This run uses the ASAP7 PDK with modified .lib files. The gates' delay, capacitance and power values were changed, so the results differ from those of the original ASAP7. The other PDK files (.lef, .gds, wire RC) are unchanged.

**config.mk**
```make
export PLATFORM = asap7
export DESIGN_NAME = debounce_multi
export DESIGN_NICKNAME = d
export VERILOG_FILES = /design/src/rtl/debounce_multi.sv
export SDC_FILE = /design/constraint.sdc
export NUM_CORES = 1
export LEC_CHECK = 0
export BUFFER_PORTS_ARGS = -buffer_cell BUFx2_ASAP7_75t_R
export CAP_MARGIN = 15
export CORE_ASPECT_RATIO = 1.4
export CORE_UTILIZATION = 30
export CORNER = TC
export DETAILED_ROUTE_END_ITERATION = 10
export GPL_ROUTABILITY_DRIVEN = 0
export HOLD_SLACK_MARGIN = 5.0
export PLACE_DENSITY = 0.48
export SYNTH_ARGS = -nofsm -noshare
export SYNTH_HDL_FRONTEND = slang
export SYNTH_SLANG_ARGS = --single-unit
export TC_NLDM_LIB_FILES = /design/modified/asap7sc7p5t_AO_RVT_TT_nldm_211120.lib /design/modified/asap7sc7p5t_INVBUF_RVT_TT_nldm_220122.lib /design/modified/asap7sc7p5t_OA_RVT_TT_nldm_211120.lib /design/modified/asap7sc7p5t_SIMPLE_RVT_TT_nldm_211120.lib /design/modified/asap7sc7p5t_SEQ_RVT_TT_nldm_220123.lib
```
**constraint.sdc**
```tcl
# times in ps, capacitances in fF
create_clock -name clk -period 360 [get_ports clk]
set_input_delay 36 -clock clk [delete_from_list [all_inputs] [get_ports clk]]
set_output_delay 36 -clock clk [all_outputs]
set_load 0.5 [all_outputs]
```
**src/rtl/debounce_multi.sv**
```systemverilog
// debounce_multi
//   Debounces CH independent mechanical inputs against one shared sample-rate
//   prescaler. Each channel produces a clean level, a one-clock press pulse
//   and a one-clock release pulse. All outputs are synchronous to clk.
//
//   Optional feature macro: DEBOUNCE_MULTI_LONG_PRESS_EN
//     When defined, each channel also gets a hold counter and a long_press
//     output that pulses once per press after LONG_CNT sample ticks held.
//
// Parameters
//   CH          number of independent channels (>=1)
//   SAMPLE_DIV  clk cycles per sample tick (>=1, 1 = tick every cycle)
//   STABLE_CNT  consecutive differing samples needed to accept a new level
//   ACTIVE_LOW  1: idle high / pressed low, 0: idle low / pressed high
//   LONG_CNT    ticks held before long_press fires (long-press build only)
//
// Ports
//   clk         system clock
//   rst         asynchronous active-low reset
//   btn         raw asynchronous button levels
//   btn_out     debounced level, same polarity as btn
//   press       one-clk pulse when a channel becomes pressed
//   rel         one-clk pulse when a channel becomes released
//   long_press  one-clk pulse after LONG_CNT ticks held (long-press build only)
module debounce_multi #(
  parameter int CH         = 4,
  parameter int SAMPLE_DIV = 50000,
  parameter int STABLE_CNT = 10,
  parameter bit ACTIVE_LOW = 1'b1,
  parameter int LONG_CNT   = 1000
) (
  input  logic          clk,
  input  logic          rst,
  input  logic [CH-1:0] btn,
  output logic [CH-1:0] btn_out,
  output logic [CH-1:0] press,
`ifdef DEBOUNCE_MULTI_LONG_PRESS_EN
  output logic [CH-1:0] long_press,
`endif
  output logic [CH-1:0] rel
);

  localparam int PW = (SAMPLE_DIV > 1) ? $clog2(SAMPLE_DIV) : 1;
  localparam int CW = $clog2(STABLE_CNT + 1);

  localparam logic [CH-1:0] IDLE     = ACTIVE_LOW ? {CH{1'b1}} : {CH{1'b0}};
  localparam logic          PRESSED  = !ACTIVE_LOW;
  localparam logic [PW-1:0] PRE_LAST = PW'(SAMPLE_DIV - 1);
  localparam logic [CW-1:0] CNT_LAST = CW'(STABLE_CNT - 1);

  // Reject configurations the counters cannot represent.
  if (CH < 1 || SAMPLE_DIV < 1 || STABLE_CNT < 1 || LONG_CNT < 1) begin : g_bad_param
    $error("debounce_multi: CH, SAMPLE_DIV, STABLE_CNT and LONG_CNT must all be >= 1");
  end

  logic [CH-1:0]         sync1;
  logic [CH-1:0]         sync2;
  logic [PW-1:0]         pre;
  logic                  tick;
  logic [CH-1:0][CW-1:0] cnt;

  // Synchroniser stage: two flops per channel, idle level out of reset so a
  // released button never looks like activity.
  always_ff @(posedge clk or negedge rst) begin
    if (!rst) begin
      sync1 <= IDLE;
      sync2 <= IDLE;
    end else begin
      sync1 <= btn;
      sync2 <= sync1;
    end
  end

  // Shared prescaler stage: one tick per SAMPLE_DIV clocks for all channels.
  assign tick = (pre == PRE_LAST);

  always_ff @(posedge clk or negedge rst) begin
    if (!rst) begin
      pre <= '0;
    end else if (tick) begin
      pre <= '0;
    end else begin
      pre <= pre + PW'(1);
    end
  end

  // Qualification stage: a new level is accepted only after STABLE_CNT
  // consecutive ticks that all disagree with the current output. Any agreeing
  // sample restarts the count. Pulses are raised on the same edge that
  // updates btn_out, so they line up with the level change.
  always_ff @(posedge clk or negedge rst) begin
    if (!rst) begin
      btn_out <= IDLE;
      press   <= '0;
      rel     <= '0;
      cnt     <= '0;
    end else begin
      press <= '0;
      rel   <= '0;
      if (tick) begin
        for (int i = 0; i < CH; i++) begin
          if (sync2[i] == btn_out[i]) begin
            cnt[i] <= '0;
          end else if (cnt[i] == CNT_LAST) begin
            btn_out[i] <= sync2[i];
            cnt[i]     <= '0;
            if (sync2[i] == PRESSED) begin
              press[i] <= 1'b1;
            end else begin
              rel[i] <= 1'b1;
            end
          end else begin
            cnt[i] <= cnt[i] + CW'(1);
          end
        end
      end
    end
  end

`ifdef DEBOUNCE_MULTI_LONG_PRESS_EN
  localparam int              LW       = $clog2(LONG_CNT + 1);
  localparam logic [LW-1:0]   HOLD_MAX = LW'(LONG_CNT);

  logic [CH-1:0][LW-1:0] hold;

  // Hold stage: counts ticks while the debounced level is pressed and
  // saturates, so long_press fires only on the tick that reaches LONG_CNT.
  always_ff @(posedge clk or negedge rst) begin
    if (!rst) begin
      hold       <= '0;
      long_press <= '0;
    end else begin
      long_press <= '0;
      for (int i = 0; i < CH; i++) begin
        if (btn_out[i] != PRESSED) begin
          hold[i] <= '0;
        end else if (tick && hold[i] != HOLD_MAX) begin
          hold[i] <= hold[i] + LW'(1);
          if (hold[i] == HOLD_MAX - LW'(1)) begin
            long_press[i] <= 1'b1;
          end
        end
      end
    end
  end
`endif

endmodule

```
**asap7_excerpts/config.mk**
```make
# From asap7/config.mk (excerpt)
# A value set with ?= is a default, which the design's own settings replace.
export DONT_USE_CELLS          = *x1p*_ASAP7* *xp*_ASAP7*
export DONT_USE_CELLS          += SDF* ICG*
export IO_PLACER_H             ?= M4
export IO_PLACER_V             ?= M5
export MIN_ROUTING_LAYER       ?= M2
export MIN_CLK_ROUTING_LAYER   ?= M4
export MAX_ROUTING_LAYER       ?= M7
```
**asap7_excerpts/tech.lef**
```lef
# From asap7/lef/asap7_tech_1x_201209.lef (excerpt)
LAYER M2
  TYPE ROUTING ;
  DIRECTION HORIZONTAL ;
  WIDTH 0.018 ;
  PITCH 0.045 0.036 ;
END M2
LAYER M3
  TYPE ROUTING ;
  DIRECTION VERTICAL ;
  PITCH 0.036 ;
  WIDTH 0.018 ;
END M3
LAYER M4
  TYPE ROUTING ;
  DIRECTION HORIZONTAL ;
  PITCH 0.048 ;
  WIDTH 0.024 ;
END M4
LAYER M5
  TYPE ROUTING ;
  DIRECTION VERTICAL ;
  PITCH 0.048 ;
  WIDTH 0.024 ;
END M5
LAYER M6
  TYPE ROUTING ;
  DIRECTION HORIZONTAL ;
  PITCH 0.064 ;
  WIDTH 0.032 ;
END M6
LAYER M7
  TYPE ROUTING ;
  DIRECTION VERTICAL ;
  PITCH 0.064 ;
  WIDTH 0.032 ;
  TYPE ROUTING ;
  DIRECTION VERTICAL ;
END M7
# From asap7/lef/asap7sc7p5t_28_R_1x_220121a.lef (excerpt)
SITE asap7sc7p5t
  CLASS CORE ;
  SIZE 0.054 BY 0.270 ;
END asap7sc7p5t
```
**asap7_excerpts/setRC.tcl**
```tcl
# From asap7/setRC.tcl (excerpt)
# Resistance in kohm and capacitance in fF, per um of wire. Final timing uses extracted values instead.
set_layer_rc -layer M2 -resistance 4.62311E-02 -capacitance 1.84542E-01
set_layer_rc -layer M3 -resistance 3.63251E-02 -capacitance 1.53955E-01
set_layer_rc -layer M4 -resistance 2.03083E-02 -capacitance 1.89434E-01
set_layer_rc -layer M5 -resistance 1.93005E-02 -capacitance 1.71593E-01
set_layer_rc -layer M6 -resistance 1.18619E-02 -capacitance 1.76146E-01
set_layer_rc -layer M7 -resistance 1.25311E-02 -capacitance 1.47030E-01
set_wire_rc -signal -resistance 3.23151E-02 -capacitance 1.73323E-01
set_wire_rc -clock -resistance 5.13971E-02 -capacitance 1.44549E-01
```
**asap7_excerpts/modified/cells.lib**
```liberty
/* Modified .lib (not the original ASAP7 values) */
/* An excerpt, not the whole library; the values are the modified ones that the flow read. It holds,
   for a selection of cell families, the type with the most instances after synthesis of the first
   run. It also covers part of the worst setup path after synthesis of the first run. Some of that
   path's arcs have their delay table, with only the index points near the path's slews and loads.
   Where several tables fit an arc's edges, the slowest sets its delay; tables that set no delay on
   this path are left out. The other tables are samples, cut to their first index points. All files
   have the units and conditions of the first. Other cells, attributes and tables are omitted. */
/* /design/modified/asap7sc7p5t_AO_RVT_TT_nldm_211120.lib (modified) */
library (asap7sc7p5t_AO_RVT_TT_nldm_211120) {
  delay_model : table_lookup;
  capacitive_load_unit (1,ff);
  leakage_power_unit : "1pW";
  time_unit : "1ps";
  voltage_unit : "1V";
  input_threshold_pct_fall : 50;
  input_threshold_pct_rise : 50;
  nom_voltage : 0.7;
  output_threshold_pct_fall : 50;
  output_threshold_pct_rise : 50;
  slew_lower_threshold_pct_fall : 10;
  slew_lower_threshold_pct_rise : 10;
  slew_upper_threshold_pct_fall : 90;
  slew_upper_threshold_pct_rise : 90;
  lu_table_template (delay_template_7x7_x1) {
    variable_1 : input_net_transition;
    variable_2 : total_output_net_capacitance;
  }
  cell (AO21x1_ASAP7_75t_R) {
    area : 0.08748;
    leakage_power () {
      value : 122.546;
    }
    pin (Y) {
      direction : output;
      function : "(A1 * A2) + (B)";
      timing () {
        related_pin : "A1";
        timing_sense : positive_unate;
        timing_type : combinational;
        cell_rise (delay_template_7x7_x1) {
          index_1 ("5, 10");
          index_2 ("0.72, 1.44");
          values ( \
            "27.2622, 32.613", \
            "29.0737, 34.4219" \
          );
        }
      }
    }
    pin (A1) {
      direction : input;
      capacitance : 0.405898;
    }
    pin (A2) {
      direction : input;
      capacitance : 0.416115;
    }
    pin (B) {
      direction : input;
      capacitance : 0.416638;
    }
  }
}
/* /design/modified/asap7sc7p5t_INVBUF_RVT_TT_nldm_220122.lib (modified) */
library (asap7sc7p5t_INVBUF_RVT_TT_nldm_211120) {
  lu_table_template (delay_template_7x7_x1) {
    variable_1 : input_net_transition;
    variable_2 : total_output_net_capacitance;
  }
  power_lut_template (power_template_7x7_x1) {
    variable_1 : input_transition_time;
    variable_2 : total_output_net_capacitance;
  }
  cell (BUFx2_ASAP7_75t_R) {
    area : 0.0729;
    leakage_power () {
      value : 140.519;
    }
    pin (Y) {
      direction : output;
      function : "A";
      timing () {
        related_pin : "A";
        timing_sense : positive_unate;
        timing_type : combinational;
        cell_rise (delay_template_7x7_x1) {
          index_1 ("5, 10, 20");
          index_2 ("1.44, 2.88");
          values ( \
            "18.1674, 21.7244", \
            "20.0745, 23.5567", \
            "23.5402, 27.0459" \
          );
        }
      }
    }
    pin (A) {
      direction : input;
      capacitance : 0.406052;
    }
  }
  cell (INVx1_ASAP7_75t_R) {
    area : 0.04374;
    leakage_power () {
      value : 45.5313;
    }
    pin (Y) {
      direction : output;
      function : "!A";
      timing () {
        related_pin : "A";
        timing_sense : negative_unate;
        timing_type : combinational;
        cell_rise (delay_template_7x7_x1) {
          index_1 ("5, 10");
          index_2 ("0.72, 1.44, 2.88");
          values ( \
            "6.28551, 8.95554, 14.1737", \
            "7.91642, 10.5705, 15.7547" \
          );
        }
      }
      internal_power () {
        related_pin : "A";
        rise_power (power_template_7x7_x1) {
          index_1 ("5, 10");
          index_2 ("0.72, 1.44, 2.88");
          values ( \
            "0.0936135, 0.0960629, 0.0977176", \
            "0.0895025, 0.0918133, 0.0925209" \
          );
        }
      }
    }
    pin (A) {
      direction : input;
      capacitance : 0.495942;
    }
  }
}
/* /design/modified/asap7sc7p5t_OA_RVT_TT_nldm_211120.lib (modified) */
library (asap7sc7p5t_OA_RVT_TT_nldm_211120) {
  lu_table_template (delay_template_7x7_x1) {
    variable_1 : input_net_transition;
    variable_2 : total_output_net_capacitance;
  }
  cell (OAI21x1_ASAP7_75t_R) {
    area : 0.11664;
    leakage_power () {
      value : 84.051;
    }
    pin (Y) {
      direction : output;
      function : "(!A1 * !A2) + (!B)";
      timing () {
        related_pin : "A1";
        timing_sense : negative_unate;
        timing_type : combinational;
        cell_rise (delay_template_7x7_x1) {
          index_1 ("5, 10");
          index_2 ("0.72, 1.44, 2.88");
          values ( \
            "14.1543, 18.0585, 25.807", \
            "16.2326, 20.176, 27.9733" \
          );
        }
      }
    }
    pin (A1) {
      direction : input;
      capacitance : 1.1569;
    }
    pin (A2) {
      direction : input;
      capacitance : 0.990597;
    }
    pin (B) {
      direction : input;
      capacitance : 1.30072;
    }
  }
}
/* /design/modified/asap7sc7p5t_SIMPLE_RVT_TT_nldm_211120.lib (modified) */
library (asap7sc7p5t_SIMPLE_RVT_TT_nldm_211120) {
  lu_table_template (delay_template_7x7_x1) {
    variable_1 : input_net_transition;
    variable_2 : total_output_net_capacitance;
  }
  power_lut_template (power_template_7x7_x1) {
    variable_1 : input_transition_time;
    variable_2 : total_output_net_capacitance;
  }
  cell (AND2x2_ASAP7_75t_R) {
    area : 0.08748;
    pin (Y) {
      direction : output;
      function : "(A * B)";
      timing () {
        related_pin : "B";
        timing_sense : positive_unate;
        timing_type : combinational;
        cell_rise (delay_template_7x7_x1) {
          index_1 ("10, 20");
          index_2 ("1.44, 2.88, 5.76");
          values ( \
            "31.9838, 37.464, 46.9952", \
            "36.617, 42.0567, 51.6162" \
          );
        }
      }
    }
    pin (A) {
      direction : input;
      capacitance : 0.425327;
    }
    pin (B) {
      direction : input;
      capacitance : 0.463163;
    }
  }
  cell (AND3x1_ASAP7_75t_R) {
    area : 0.08748;
    leakage_power () {
      value : 98.7448;
    }
    pin (Y) {
      direction : output;
      function : "(A * B * C)";
      internal_power () {
        related_pin : "C";
        rise_power (power_template_7x7_x1) {
          index_1 ("5, 10");
          index_2 ("0.72, 1.44");
          values ( \
            "0.116341, 0.121416", \
            "0.112515, 0.117358" \
          );
        }
      }
    }
    pin (A) {
      direction : input;
      capacitance : 0.518984;
    }
    pin (B) {
      direction : input;
      capacitance : 0.486653;
    }
    pin (C) {
      direction : input;
      capacitance : 0.486015;
    }
  }
  cell (NAND2x1_ASAP7_75t_R) {
    area : 0.08748;
    leakage_power () {
      value : 108.57;
    }
    pin (Y) {
      direction : output;
      function : "(!A) + (!B)";
      timing () {
        related_pin : "A";
        timing_sense : negative_unate;
        timing_type : combinational;
        cell_rise (delay_template_7x7_x1) {
          index_1 ("5, 10, 20");
          index_2 ("0.72, 1.44");
          values ( \
            "10.6884, 13.7415", \
            "12.4553, 15.6086", \
            "16.2232, 19.3171" \
          );
        }
      }
    }
    pin (A) {
      direction : input;
      capacitance : 0.732735;
    }
    pin (B) {
      direction : input;
      capacitance : 0.732845;
    }
  }
  cell (NOR2x1_ASAP7_75t_R) {
    area : 0.08748;
    leakage_power () {
      value : 89.4485;
    }
    pin (Y) {
      direction : output;
      function : "(!A * !B)";
      timing () {
        related_pin : "A";
        timing_sense : negative_unate;
        timing_type : combinational;
        cell_rise (delay_template_7x7_x1) {
          index_1 ("5, 10, 20");
          index_2 ("0.72, 1.44");
          values ( \
            "8.45149, 11.0064", \
            "9.82071, 12.3957", \
            "11.9946, 14.86" \
          );
        }
      }
    }
    pin (A) {
      direction : input;
      capacitance : 1.0314;
    }
    pin (B) {
      direction : input;
      capacitance : 1.0477;
    }
  }
  cell (OR3x1_ASAP7_75t_R) {
    area : 0.08748;
    leakage_power () {
      value : 69.1505;
    }
    pin (Y) {
      direction : output;
      function : "(A) + (B) + (C)";
    }
    pin (A) {
      direction : input;
      capacitance : 0.550103;
    }
    pin (B) {
      direction : input;
      capacitance : 0.514348;
    }
    pin (C) {
      direction : input;
      capacitance : 0.514614;
    }
  }
  cell (OR4x1_ASAP7_75t_R) {
    area : 0.10206;
    pin (Y) {
      direction : output;
      function : "(A) + (B) + (C) + (D)";
      timing () {
        related_pin : "C";
        timing_sense : positive_unate;
        timing_type : combinational;
        cell_fall (delay_template_7x7_x1) {
          index_1 ("20, 40, 80");
          index_2 ("0.72, 1.44, 2.88");
          values ( \
            "42.1672, 46.58, 53.696", \
            "46.3342, 50.7328, 57.8372", \
            "52.8171, 57.4122, 64.794" \
          );
        }
      }
    }
    pin (A) {
      direction : input;
      capacitance : 0.554443;
    }
    pin (B) {
      direction : input;
      capacitance : 0.513225;
    }
    pin (C) {
      direction : input;
      capacitance : 0.509433;
    }
    pin (D) {
      direction : input;
      capacitance : 0.527526;
    }
  }
  cell (OR5x1_ASAP7_75t_R) {
    area : 0.11664;
    pin (Y) {
      direction : output;
      function : "(A) + (B) + (C) + (D) + (E)";
      timing () {
        related_pin : "E";
        timing_sense : positive_unate;
        timing_type : combinational;
        cell_fall (delay_template_7x7_x1) {
          index_1 ("20, 40, 80");
          index_2 ("1.44, 2.88, 5.76, 11.52");
          values ( \
            "57.1762, 65.0385, 77.8465, 100.02", \
            "60.68, 68.5312, 81.3376, 103.503", \
            "66.0057, 73.9665, 86.8908, 109.147" \
          );
        }
      }
    }
    pin (A) {
      direction : input;
      capacitance : 0.480495;
    }
    pin (B) {
      direction : input;
      capacitance : 0.43679;
    }
    pin (C) {
      direction : input;
      capacitance : 0.435246;
    }
    pin (D) {
      direction : input;
      capacitance : 0.435831;
    }
    pin (E) {
      direction : input;
      capacitance : 0.470528;
    }
  }
  cell (TIEHIx1_ASAP7_75t_R) {
    area : 0.04374;
    leakage_power () {
      value : 0.84176;
    }
    pin (H) {
      direction : output;
      function : "1";
    }
  }
  cell (XOR2x2_ASAP7_75t_R) {
    area : 0.16038;
    leakage_power () {
      value : 203.401;
    }
    pin (Y) {
      direction : output;
      function : "(A * !B) + (!A * B)";
      timing () {
        related_pin : "B";
        timing_sense : negative_unate;
        timing_type : combinational;
        when : "A";
        cell_rise (delay_template_7x7_x1) {
          index_1 ("10, 20, 40");
          index_2 ("1.44, 2.88");
          values ( \
            "45.9284, 51.0078", \
            "50.5708, 55.6495", \
            "58.445, 63.6119" \
          );
        }
      }
    }
    pin (A) {
      direction : input;
      capacitance : 0.819545;
    }
    pin (B) {
      direction : input;
      capacitance : 0.865108;
    }
  }
}
/* /design/modified/asap7sc7p5t_SEQ_RVT_TT_nldm_220123.lib (modified) */
library (asap7sc7p5t_SEQ_RVT_TT_nldm_220123) {
  lu_table_template (delay_template_7x7) {
    variable_1 : input_net_transition;
    variable_2 : total_output_net_capacitance;
  }
  power_lut_template (passive_power_template_7x1) {
    variable_1 : input_transition_time;
  }
  cell (DFFASRHQNx1_ASAP7_75t_R) {
    area : 0.37908;
    leakage_power () {
      value : 274.127;
    }
    pin (QN) {
      direction : output;
      function : "IQN";
      timing () {
        related_pin : "CLK";
        timing_sense : non_unate;
        timing_type : rising_edge;
        cell_fall (delay_template_7x7) {
          index_1 ("5, 10");
          index_2 ("2.88, 5.76, 11.52");
          values ( \
            "85.3644, 102.42, 129.87", \
            "87.5607, 104.616, 132.072" \
          );
        }
      }
    }
    pin (CLK) {
      direction : input;
      capacitance : 0.486044;
      internal_power () {
        when : "(!D * !RESETN * !SETN * !QN)";
        rise_power (passive_power_template_7x1) {
          index_1 ("5, 10, 20");
          values ( \
            "0.341778, 0.338058, 0.331812" \
          );
        }
      }
    }
    pin (D) {
      direction : input;
      capacitance : 0.589763;
    }
    pin (RESETN) {
      direction : input;
      capacitance : 0.776779;
    }
    pin (SETN) {
      direction : input;
      capacitance : 1.13342;
    }
    ff (IQN,IQNN) {
      clear : "!SETN";
      clocked_on : "CLK";
      next_state : "!D";
      preset : "!RESETN";
    }
  }
}
```
Results with the modified .lib:
# Word level (Yosys, flattened, before mapping)
# Index checks and enable logic that the tools add are counted.
dict set report totals {
  wordCells 70
  ff_bits 52
  in_bits 6
  output_inout_bits 12
}
dict set report op_classes {
  bitwise_logic 4
  mux 35
  n_eq_ne 9
  reduce_logical 4
  add_sub_neg 5
}
# op n
set op_table {}
lappend op_table {{4-bit 2-to-1 mux} 10}
lappend op_table {{1-bit 2-to-1 mux} 24}
lappend op_table {{16-bit by 1-bit adder with 16-bit output, second input constant} 1}
lappend op_table {{4-bit by 1-bit adder with 4-bit output, second input constant} 4}
lappend op_table {{16-bit == test, second input constant} 1}
lappend op_table {{4-bit == test, second input constant} 4}
lappend op_table {{16-bit 2-to-1 mux} 1}
lappend op_table {{3-bit AND reduction} 4}
lappend op_table {{1-bit == test} 4}
lappend op_table {{1-bit inverter} 4}

# Depth between registers and ports, before layout
# Gate-level depths: netlist of the first run.
dict set report logic_depth {
  word_depth 4
  depth_mapped 7
  depth_no_buf 5
}

# Least setup slack after synthesis of the first run
# Ideal clock, no wire load.
dict set report synth_path {
  path_type {register -> register}
  startpoint {reg pre[0]}
  endpoint {reg pre[15]}
  t_arrival_ps 361.1
  path_buffers 0
  setup_slack_ps -28.9
  path_stages_with_launch 6
  cell_sequence {DFFASRHQNx1 -> OR5x1 -> OR5x1 -> OR4x1 -> XOR2x2 -> AND2x2}
}
dict set report synth_between {
  elab_chain_len 2
  word_cells_on_any_way 3
}
# item line
set synth_lines {}
lappend synth_lines {{start, declared} 58} ;# logic [PW-1:0] pre;
lappend synth_lines {{start signal, assigned} 83} ;# pre <= pre + PW'(1);
lappend synth_lines {{16-bit by 1-bit adder with 16-bit output / 16-bit == test (equally long branches)} {83, 75}}
lappend synth_lines {{16-bit 2-to-1 mux (*)} 80} ;# end else if (tick) begin
# Mark *: on every way between the ends. The rest lies on a longest branch, timed or not.
# A chain may end at the register's enable or synchronous reset.

# Final worst setup path of the first run
dict set report layout_path {
  startpoint {reg pre[3]}
  endpoint {reg pre[15]}
}
# Same word-level chain as after synthesis.

# The excerpt's cells in the synthesized netlist of the first run
# cell n total_area_um2
set synth_cells_by_type {}
lappend synth_cells_by_type {DFFASRHQNx1 52 19.712}
lappend synth_cells_by_type {INVx1 45 1.968}
lappend synth_cells_by_type {AND3x1 20 1.750}
lappend synth_cells_by_type {AO21x1 15 1.312}
lappend synth_cells_by_type {BUFx2 15 1.094}
lappend synth_cells_by_type {OR3x1 12 1.050}
lappend synth_cells_by_type {AND2x2 9 0.787}
lappend synth_cells_by_type {XOR2x2 8 1.283}
lappend synth_cells_by_type {OR4x1 8 0.816}
lappend synth_cells_by_type {OAI21x1 7 0.816}
lappend synth_cells_by_type {NOR2x1 7 0.612}
lappend synth_cells_by_type {NAND2x1 5 0.437}
lappend synth_cells_by_type {OR5x1 4 0.467}
lappend synth_cells_by_type {TIEHIx1 1 0.044}
lappend synth_cells_by_type {{types not in the excerpt (9)} 37 4.257}
lappend synth_cells_by_type {{all cells} 245 36.406}

# Cell delays on the worst setup path before layout of the first run
# Ideal clock, no wire load.
dict set report synth_launch {
  path_type {register -> register}
  launch_clk_at_ps 0.0
}
# cell arc edge_in_out input_slew_ps load_cap_fF cell_delay_ps
set synth_arcs {}
lappend synth_arcs {DFFASRHQNx1 CLK->QN rise->fall 0.0 3.95 89.5}
lappend synth_arcs {OR5x1 E->Y fall->fall 57.1 3.20 72.3}
lappend synth_arcs {OR5x1 E->Y fall->fall 36.6 3.86 72.3}
lappend synth_arcs {OR4x1 C->Y fall->fall 41.1 1.33 50.3}
lappend synth_arcs {XOR2x2 B->Y fall->rise 20.4 0.46 47.3}
lappend synth_arcs {AND2x2 B->Y rise->rise 11.8 0.59 29.6}
dict set report synth_path_end {
  t_arrival_ps 361.1
  t_required_ps 332.2
  setup_slack_ps -28.9
}

Results with the modified .lib:
==> results of run 1 <==
==> worst paths after layout <==
path / startpoint / endpoint / slack (ps) / cells past startpoint
min in group clk: btn[0] / sync1[0] / 19 / 4
max: pre[3] / pre[15] / -5 / 6
min: rst / sync2[3] / 11 / 4
max reg2reg: pre[3] / pre[15] / -5 / 6
min reg2reg: sync1[3] / sync2[3] / 55 / 1
max in group asynchronous: rst / sync2[0] / 252 / 5
==> cell type report <==
type | count | area, µm²
Sequential cell | 52 | 19.7
Tie cell | 52 | 2.27
Fill cell | 624 | 70.0
Tap cell | 94 | 2.74
Timing Repair Buffer | 65 | 5.44
Clock buffer | 5 | 0.510
Multi-Input combinational cell | 131 | 14.5
Clock inverter | 2 | 0.117
Inverter | 45 | 1.97
==> kinds of logic after synthesis <==
| family | Yosys count | share of synthesized area [%] |
|---|---|---|
| AO/OA/AOI/OAI | 31 | 8.77 |
| XOR/XNOR | 11 | 4.85 |
| buffers and inverters | 61 | 8.65 |
| flip-flops | 52 | 54.1 |
| other | 1 | 0.120 |
| AND/OR/NAND/NOR | 89 | 23.5 |
==> flip-flops by register name (all words and copies together) (netlist names) <==
register  flops
rel           4
press         4
sync1         4
cnt          16
sync2         4
btn_out       4
pre          16
==> cells in the mapped netlist, types with 3 or more instances <==
cell type    count  area share [%]
DFFASRHQNx1     52              54
INVx1           45             5.4
AND3x1          20             4.8
AO21x1          15             3.6
BUFx2           15             3.0
AND4x1          13             3.6
OR3x1           12             2.9
AND2x2           9             2.2
AND5x1           9             2.9
OR4x1            8             2.2
XOR2x2           8             3.5
NOR2x1           7             1.7
OAI21x1          7             2.2
NAND2x1          5             1.2
OA21x2           5             1.4
OR5x1            4             1.3
AO221x1          3             1.2
XNOR2x2          3             1.3
==> worst min-delay path, delay by kind of cell <==
kind / cells / cell delay, ps
buffers and inverters: 4 / 73
==> power by group through the flow <==
| stage | logic (mW) | registers (mW) | clock network, mW |
|---|---|---|---|
| 6_report | 0.0162 | 0.131 | 0.0862 |
| 5_1_grt | 0.0176 | 0.131 | 0.0933 |
| 3_5_place_dp | 0.0128 | 0.136 | 0 |
| 3_3_place_gp | 0.0127 | 0.136 | 0 |
| 2_1_floorplan | 0.00658 | 0.136 | 0 |
| 4_1_cts | 0.0162 | 0.131 | 0.0894 |
==> per-stage QoR <==
stage               hold WS, ps  TNS (ps)  utilization, %
floorplan                  2.13     -93.5               -
global placement           39.9     -2.64            38.0
detailed placement         40.0     -14.6            38.0
CTS                        10.6     -7.36            39.5
global route               9.69     -20.7            40.3
finish                     11.1     -5.22            40.3
==> layout by cell type, fill, tap and decap left out <==
cell type / instances
DFFASRHQNx1: 52
NAND2x1: 5
XOR2x2: 8
BUFx4: 5
OA21x2: 5
OR2x2: 1
BUFx3: 28
OA211x2: 1
OAI21x1: 7
AND3x1: 19
AND4x1: 13
AO221x1: 3
BUFx6f: 4
AND2x2: 9
OR3x1: 11
AND5x1: 5
BUFx2: 33
TIEHIx1: 52
AO21x1: 15
AND3x4: 1
OR5x1: 4
OR3x2: 1
NOR2x1: 7
OR4x1: 8
XNOR2x2: 3
AND5x2: 4
NOR3x2: 1
INVx2: 2
INVx1: 45
==> metal layers <==
metal / track usage (%) / vias up
M3: 11.8 / 58
M6: 0 / 0
M4: 1.30 / 19
M5: 1.78 / 0
M1: - / 984
M2: 9.83 / 1461
M7: 0 / -
==> timing repair <==
item,CTS,global route
setup endpoints to repair,5,21
gates cloned,0,0
hold buffers,16,0
pin swaps,0,5
setup buffers,0,8
endpoints found under the hold margin,18,0
resized for setup,0,2
==> flow_summary.toml, run 1 <==
[placed_design]
post_dp_cell_area_um2 = 44.5
dp.cells = 415
dpl.hpwl_um = 467
io_buffers = 17
dpl_worst_slack_ps = -3.71

[floorplan]
die_w_um = 11.3
core_area_um2 = 117
start_util_pct = 31.1
die_area_um2 = 170
row_count = 47
die-height_um = 15.0
ioPinCount = 18

[global_routing]
grt_overflow = 0
grt_max_degree = 20
grt_first_pass_wirelength_um = 1120
gr-usage-all-layers_pct = 5.14
first_global_vias = 2450

[detailed_routing]
wirelength_m2_um = 231
viasPerCell = 5.65
drc = 0
wire_per_inst_um = 1.48
top_layer = "M5"
wl_m4_um = 27
vias = 2522
totalWireLength_um = 662
first_pass_iters = 2
wl_m3_um = 382
first_iter_violations = 78
antenna_left = 0

[outcome]
outcome = "finished with violations"
violations = "negative setup slack"

[power]
p_seq_share_pct = 56.2
p_clk_share_pct = 36.9
p_comb_share_pct = 6.9
intPower_mw = 0.169
peakVddDrop_mv = 1.56
finalPower_mw = 0.234
sw_frac_of_total_pct = 27.6
p_switching_mw = 0.0645
p_per_area_mw_per_mm2 = 4950
p_leak_nw = 34.1

[worst_setup_path]
cp-start-kind = "register"
path_class = "register to register"
cpPeakStageDelay_ps = 83
cp.required_ps = 403
worst-path-buf-inv = 1
end_kind = "register"
path_cells = "BUFx3 > OR5x1 > OR5x1 > OR4x1 > XOR2x2 > AND2x2"
cp_slowest_cell = "DFFASRHQNx1"
cp_max_fo = 4
cpMostUsedCell = "OR5x1"
cp.arrival_ps = 409
cp_top_family = "simple AND/OR/NAND/NOR gates"

[hold_path]
hold_path.class = "primary input to asynchronous set/reset pin"

[synthesis]
synth_warnings = 1
async_reset_ff_share_pct = 100
netlist_area_um2 = 36.4
ys_ff_latch = 52
synth-main-ff-cell = "DFFASRHQNx1"
synth_cell_types = 23
synth_seq_area_share_pct = 54.1
synth_cells = 245
syn_area_per_cell_um2 = 0.149

[clocking]
clock_sink_count = 52
cts_max_level = 2
cts_tree = "done"
clk_pin_slew_ps = 30
root_buffer = "BUFx4"
numCtsBuffers = 5
clock_latency_ps = 61
cts_buffer_depth = 2

[timing]
finClkSkew_ps = 3.65
slew_headroom_pct = 77.0
max_freq_mhz = 2740
tightest_slew_ps = 73.4
maxSlewViolCount = 0
layout_min_cycle_time_ps = 365
rsz0062_at_grt = "true"
period_share_pct = 101
finalWorstSetupSlack_ps = -5.22
finalSetupViolations = 1
hold_viol = 0

[finish]
layout-drive-gt1-share_pct = 30.1
stdcell_count = 446
areaGrowthSynthToFinish_pct = 29.7
n_antenna_cell = 0
design_area_um2 = 47.2
layout.nets = 358

[job]
cap_violations = 0
(Power assumes the default switching activity.)
==> inputs of run 2 (changes only) <==
Settings changed: CORE_MARGIN set to 2.
Results with the modified .lib:
==> flow_summary.toml, run 2 (synthesis gave the netlist of run 1 again) <==
[finish]
layout.nets = 356
nFillCells = 627
areaGrowthSynthToFinish_pct = 29.9
n_antenna_cell = 0
largestRegisters = "cnt (16), pre (16)"
final_cell_mix = "52 x DFFASRHQNx1, 52 x TIEHIx1, 45 x INVx1"
layout-drive-gt1-share_pct = 29.9
design_area_um2 = 47.3

[worst_setup_path]
r2r_slack_ps = -5
cpMostUsedCell = "OR5x1"
cp-start-kind = "register"
cp_top_family = "simple AND/OR/NAND/NOR gates"
cp.required_ps = 403
cp_max_fo = 4
cpPeakStageDelay_ps = 81
cp_slowest_cell = "DFFASRHQNx1"
path_class = "register to register"
worst-path-buf-inv = 1
path_cells = "BUFx3 > OR5x1 > OR5x1 > OR4x1 > XOR2x2 > AND2x4"
cp.arrival_ps = 408
end_kind = "register"

[floorplan]
row_count = 47
die_area_um2 = 227
core_area_um2 = 117
ioPinCount = 18
start_util_pct = 31.1
die-height_um = 17.0
die_w_um = 13.3

[clocking]
clock_sink_count = 52
cts_max_level = 2
numCtsBuffers = 5
cts_buffer_depth = 2
clock_latency_ps = 61
cts_tree = "done"
clk_pin_slew_ps = 31
root_buffer = "BUFx4"

[power]
p_switching_mw = 0.0664
sw_frac_of_total_pct = 27.2
p_leak_nw = 34.3
p_seq_share_pct = 53.9
p_per_area_mw_per_mm2 = 5150
peakVddDrop_mv = 2.03
p_clk_share_pct = 39.6
finalPower_mw = 0.244
intPower_mw = 0.177
p_comb_share_pct = 6.5

[detailed_routing]
viasPerCell = 5.61
wl_m4_um = 25
vias = 2497
wire_per_inst_um = 1.49
drc = 0
wl_m3_um = 372
first_pass_iters = 3
totalWireLength_um = 663
first_iter_violations = 49
antenna_left = 0
wirelength_m2_um = 244

[outcome]
violations = "negative setup slack"
outcome = "finished with violations"

[placed_design]
dpl.hpwl_um = 474
io_buffers = 17
dpl_worst_slack_ps = -8.03
post_dp_cell_area_um2 = 44.6

[timing]
finalWorstSetupSlack_ps = -4.62
max_freq_mhz = 2740
finalSetupTns_ps = -4.62
finalSetupViolations = 1
rsz0062_at_grt = "true"
hold_viol = 0
period_share_pct = 101
finClkSkew_ps = 3.59
slew_headroom_pct = 68.2
tightest_slew_ps = 102
maxSlewViolCount = 0
layout_min_cycle_time_ps = 365

[global_routing]
grt_overflow = 0
grt_first_pass_wirelength_um = 1080
first_global_vias = 2321
grt_max_degree = 20
gr-usage-all-layers_pct = 3.64

[job]
cap_violations = 0

[hold_path]
hold_path.class = "primary input to asynchronous set/reset pin"
[run 2: per-stage QoR]
stage               hold WS (ps)  utilization [%]  instances
floorplan                   2.13                -        296
global placement            39.9             38.1        416
detailed placement          40.0             38.1        416
CTS                         15.7             39.9        442
global route                14.0             40.4        445
finish                      18.0             40.4        445
[run 2: worst paths after layout]
check,startpoint,to,cells after the start
setup / recovery,pre[3],pre[15],6
hold reg to reg,sync1[0],sync2[0],1
min in group clk,btn[3],sync1[3],4
max in group asynchronous,rst,pre[0],4
setup reg to reg,pre[3],pre[15],6
hold / removal,rst,btn_out[2],3
[run 2: routing by layer]
| metal | vias to the layer above | part of all wire, % | global-route usage (%) |
|---|---|---|---|
| M6 | 0 | 0 | 0 |
| M3 | 74 | 56 | 8.54 |
| M2 | 1425 | 37 | 6.71 |
| M1 | 981 | - | - |
| M4 | 17 | 3.8 | 1.06 |
| M5 | 0 | 3.2 | 1.20 |
| M7 | - | 0 | 0 |
[run 2: worst reg2reg max path, stage delays in order (launching register included)]
cell and delay [ps]:
DFFASRHQNx1 81, BUFx3 27, OR5x1 53, OR5x1 56, OR4x1 51, XOR2x2 50
AND2x4 29
[run 2: timing repair]
| action | in CTS | in global routing |
|---|---|---|
| hold endpoints to repair | 19 | 0 |
| hold buffers | 15 | 0 |
| setup buffers | 3 | 3 |
| endpoints found under the setup margin | 6 | 21 |
| gates resized for setup | 0 | 3 |
| pin swaps | 2 | 8 |
[run 2: cell type report]
class,instances,area [µm²],share of cell area (%)
multi-input combinational,131,14.5,30.7
inverter,45,1.97,4.16
sequential,52,19.7,41.7
tie,52,2.27,4.81
clock inverter,2,0.160,0.339
tap,94,2.74,5.80
timing repair buffer,63,5.28,11.2
clock buffer,6,0.627,1.33
[run 2: power groups by stage]
stage	Sequential, mW	Clock [mW]	Combinational (mW)
floorplan	0.136	0	0.00658
global placement	0.136	0	0.0124
detailed placement	0.136	0	0.0126
CTS	0.131	0.100	0.0158
global route	0.131	0.104	0.0169
finish	0.131	0.0965	0.0157
==> inputs of run 3 (changes only) <==
Settings changed: PLACE_DENSITY 0.48 to unset.
Results with the modified .lib:
==> flow_summary.toml, run 3 (synthesis gave the netlist of run 1 again) <==
[power]
peakVddDrop_mv = 2.13
finalPower_mw = 0.234
p_per_area_mw_per_mm2 = 5020
p_leak_nw = 32.7

[detailed_routing]
first_iter_violations = 35
drc = 0
viasPerCell = 5.60
wire_per_inst_um = 1.41
vias = 2466
first_pass_iters = 2
antenna_left = 0
totalWireLength_um = 621

[floorplan]
die-height_um = 17.0
die_w_um = 13.3
start_util_pct = 31.1
ioPinCount = 18
row_count = 47
die_area_um2 = 227
core_area_um2 = 117

[placed_design]
dpl.hpwl_um = 463
io_buffers = 17
dp.cells = 413

[worst_setup_path]
cpMostUsedCell = "OR5x1"
crit_end = "pre[15]"
cpPeakStageDelay_ps = 82
path_class = "register to register"
path_cells = "BUFx3 > OR5x1 > OR5x1 > OR4x1 > XOR2x2 > AND2x2"
end_kind = "register"
cp-start-kind = "register"
cp.arrival_ps = 401
rr_worst_depth = 6
cp_slowest_cell = "DFFASRHQNx1"
r2r_end = "pre[15]"
cp_max_fo = 4
critPathLaunch = "pre[1]"
r2r_slack_ps = 0.5
worstReg2RegStart = "pre[1]"
cp.required_ps = 401

[timing]
max_freq_mhz = 2780
slew_headroom_pct = 69.5
holdWs_ps = 18.1
hold_viol = 0
finClkSkew_ps = 4.99
layout_min_cycle_time_ps = 359
tightest_slew_ps = 97.6
maxSlewViolCount = 0
period_share_pct = 99.9
finalSetupViolations = 0
rsz0062_at_grt = "true"

[clocking]
numCtsBuffers = 5
root_buffer = "BUFx4"
cts_max_level = 2
clock_sink_count = 52
cts_tree = "done"
cts_buffer_depth = 2
clk_pin_slew_ps = 31
clock_latency_ps = 62

[outcome]
outcome = "finished clean"

[global_routing]
grt_overflow = 0
grt_first_pass_wirelength_um = 1030
gr-usage-all-layers_pct = 3.46
grt_max_degree = 20
first_global_vias = 2304

[finish]
stdcell_count = 440
multi_input_area_um2 = 14.5
areaGrowthSynthToFinish_pct = 28.2
final_cell_mix = "52 x DFFASRHQNx1, 52 x TIEHIx1, 45 x INVx1"
largestRegisters = "cnt (16), pre (16)"
ff_latch_area_um2 = 19.7
n_antenna_cell = 0
layout-drive-gt1-share_pct = 28.9
nFillCells = 589
layout.nets = 351

[job]
cap_violations = 0

[hold_path]
hold_path.class = "primary input to asynchronous set/reset pin"
run 3: changes by cell type in the layout (fill, tap and decap cells not counted), sizes merged:
cell  previous run  this run
BUF             69        63
INV             47        48
run 3: area by class of cell:
class,count,area share (%)
well taps,94,5.88
multi-input cells,131,31.0
clock inverters,3,0.438
flip-flops and latches,52,42.3
inverters,45,4.22
clock buffers,5,1.09
repair buffers,58,10.3
tie cells,52,4.88
run 3: where the power goes:
part | switching (mW) | total (mW) | internal, mW
sequential | 0.000750 | 0.131 | 0.131
combinational | 0.0104 | 0.0156 | 0.00517
clock | 0.0533 | 0.0872 | 0.0340
total | 0.0644 | 0.234 | 0.170
run 3: stage by stage:
step | setup WS, ps | setup TNS [ps] | area, µm² | util, %
after global placement | 1.60 | 0 | 44.4 | 37.8
after global routing | -8.68 | -8.68 | 46.7 | 39.8
final | 0.522 | 0 | 46.7 | 39.8
after floorplan | -16.6 | -93.5 | 39.6 | -
after CTS | -1.40 | -2.37 | 46.4 | 39.6
after detailed placement | -0.841 | -1.50 | 44.4 | 37.8
run 3: timing repair:
action                                  in CTS  in global routing
pin swaps                                    2                  3
hold endpoints to repair                    16                  0
hold buffers                                15                  0
endpoints found under the setup margin       3                 17
setup buffers                                3                  1
cloned                                       0                  0
gates resized for setup                      0                  2
run 3: worst max-delay path: cells and delay by family, from the launching register on:
family	cells	cell delay, ps
AND/OR/NAND/NOR	4	182
flip-flops	1	82
XOR/XNOR	1	47
buffers and inverters	1	27
run 3: how the worst min path moves through the flow:
| stage | from | end |
|---|---|---|
| 2_1_floorplan | rst | btn_out[0] |
| 3_3_place_gp | btn[2] | sync1[2] |
| 3_5_place_dp | btn[3] | sync1[3] |
| 4_1_cts | btn[3] | sync1[3] |
| 5_1_grt | btn[3] | sync1[3] |
| 6_report | rst | sync1[0] |
run 3: routing by layer:
metal	routed length, µm	part of all wire [%]	global-route usage, %	vias up
M4	30	4.8	1.18	21
M6	0	0	0	0
M5	17	2.7	1.11	0
M7	0	0	0	-
M1	-	-	-	972
M2	221	36	6.26	1403
M3	352	57	8.07	70
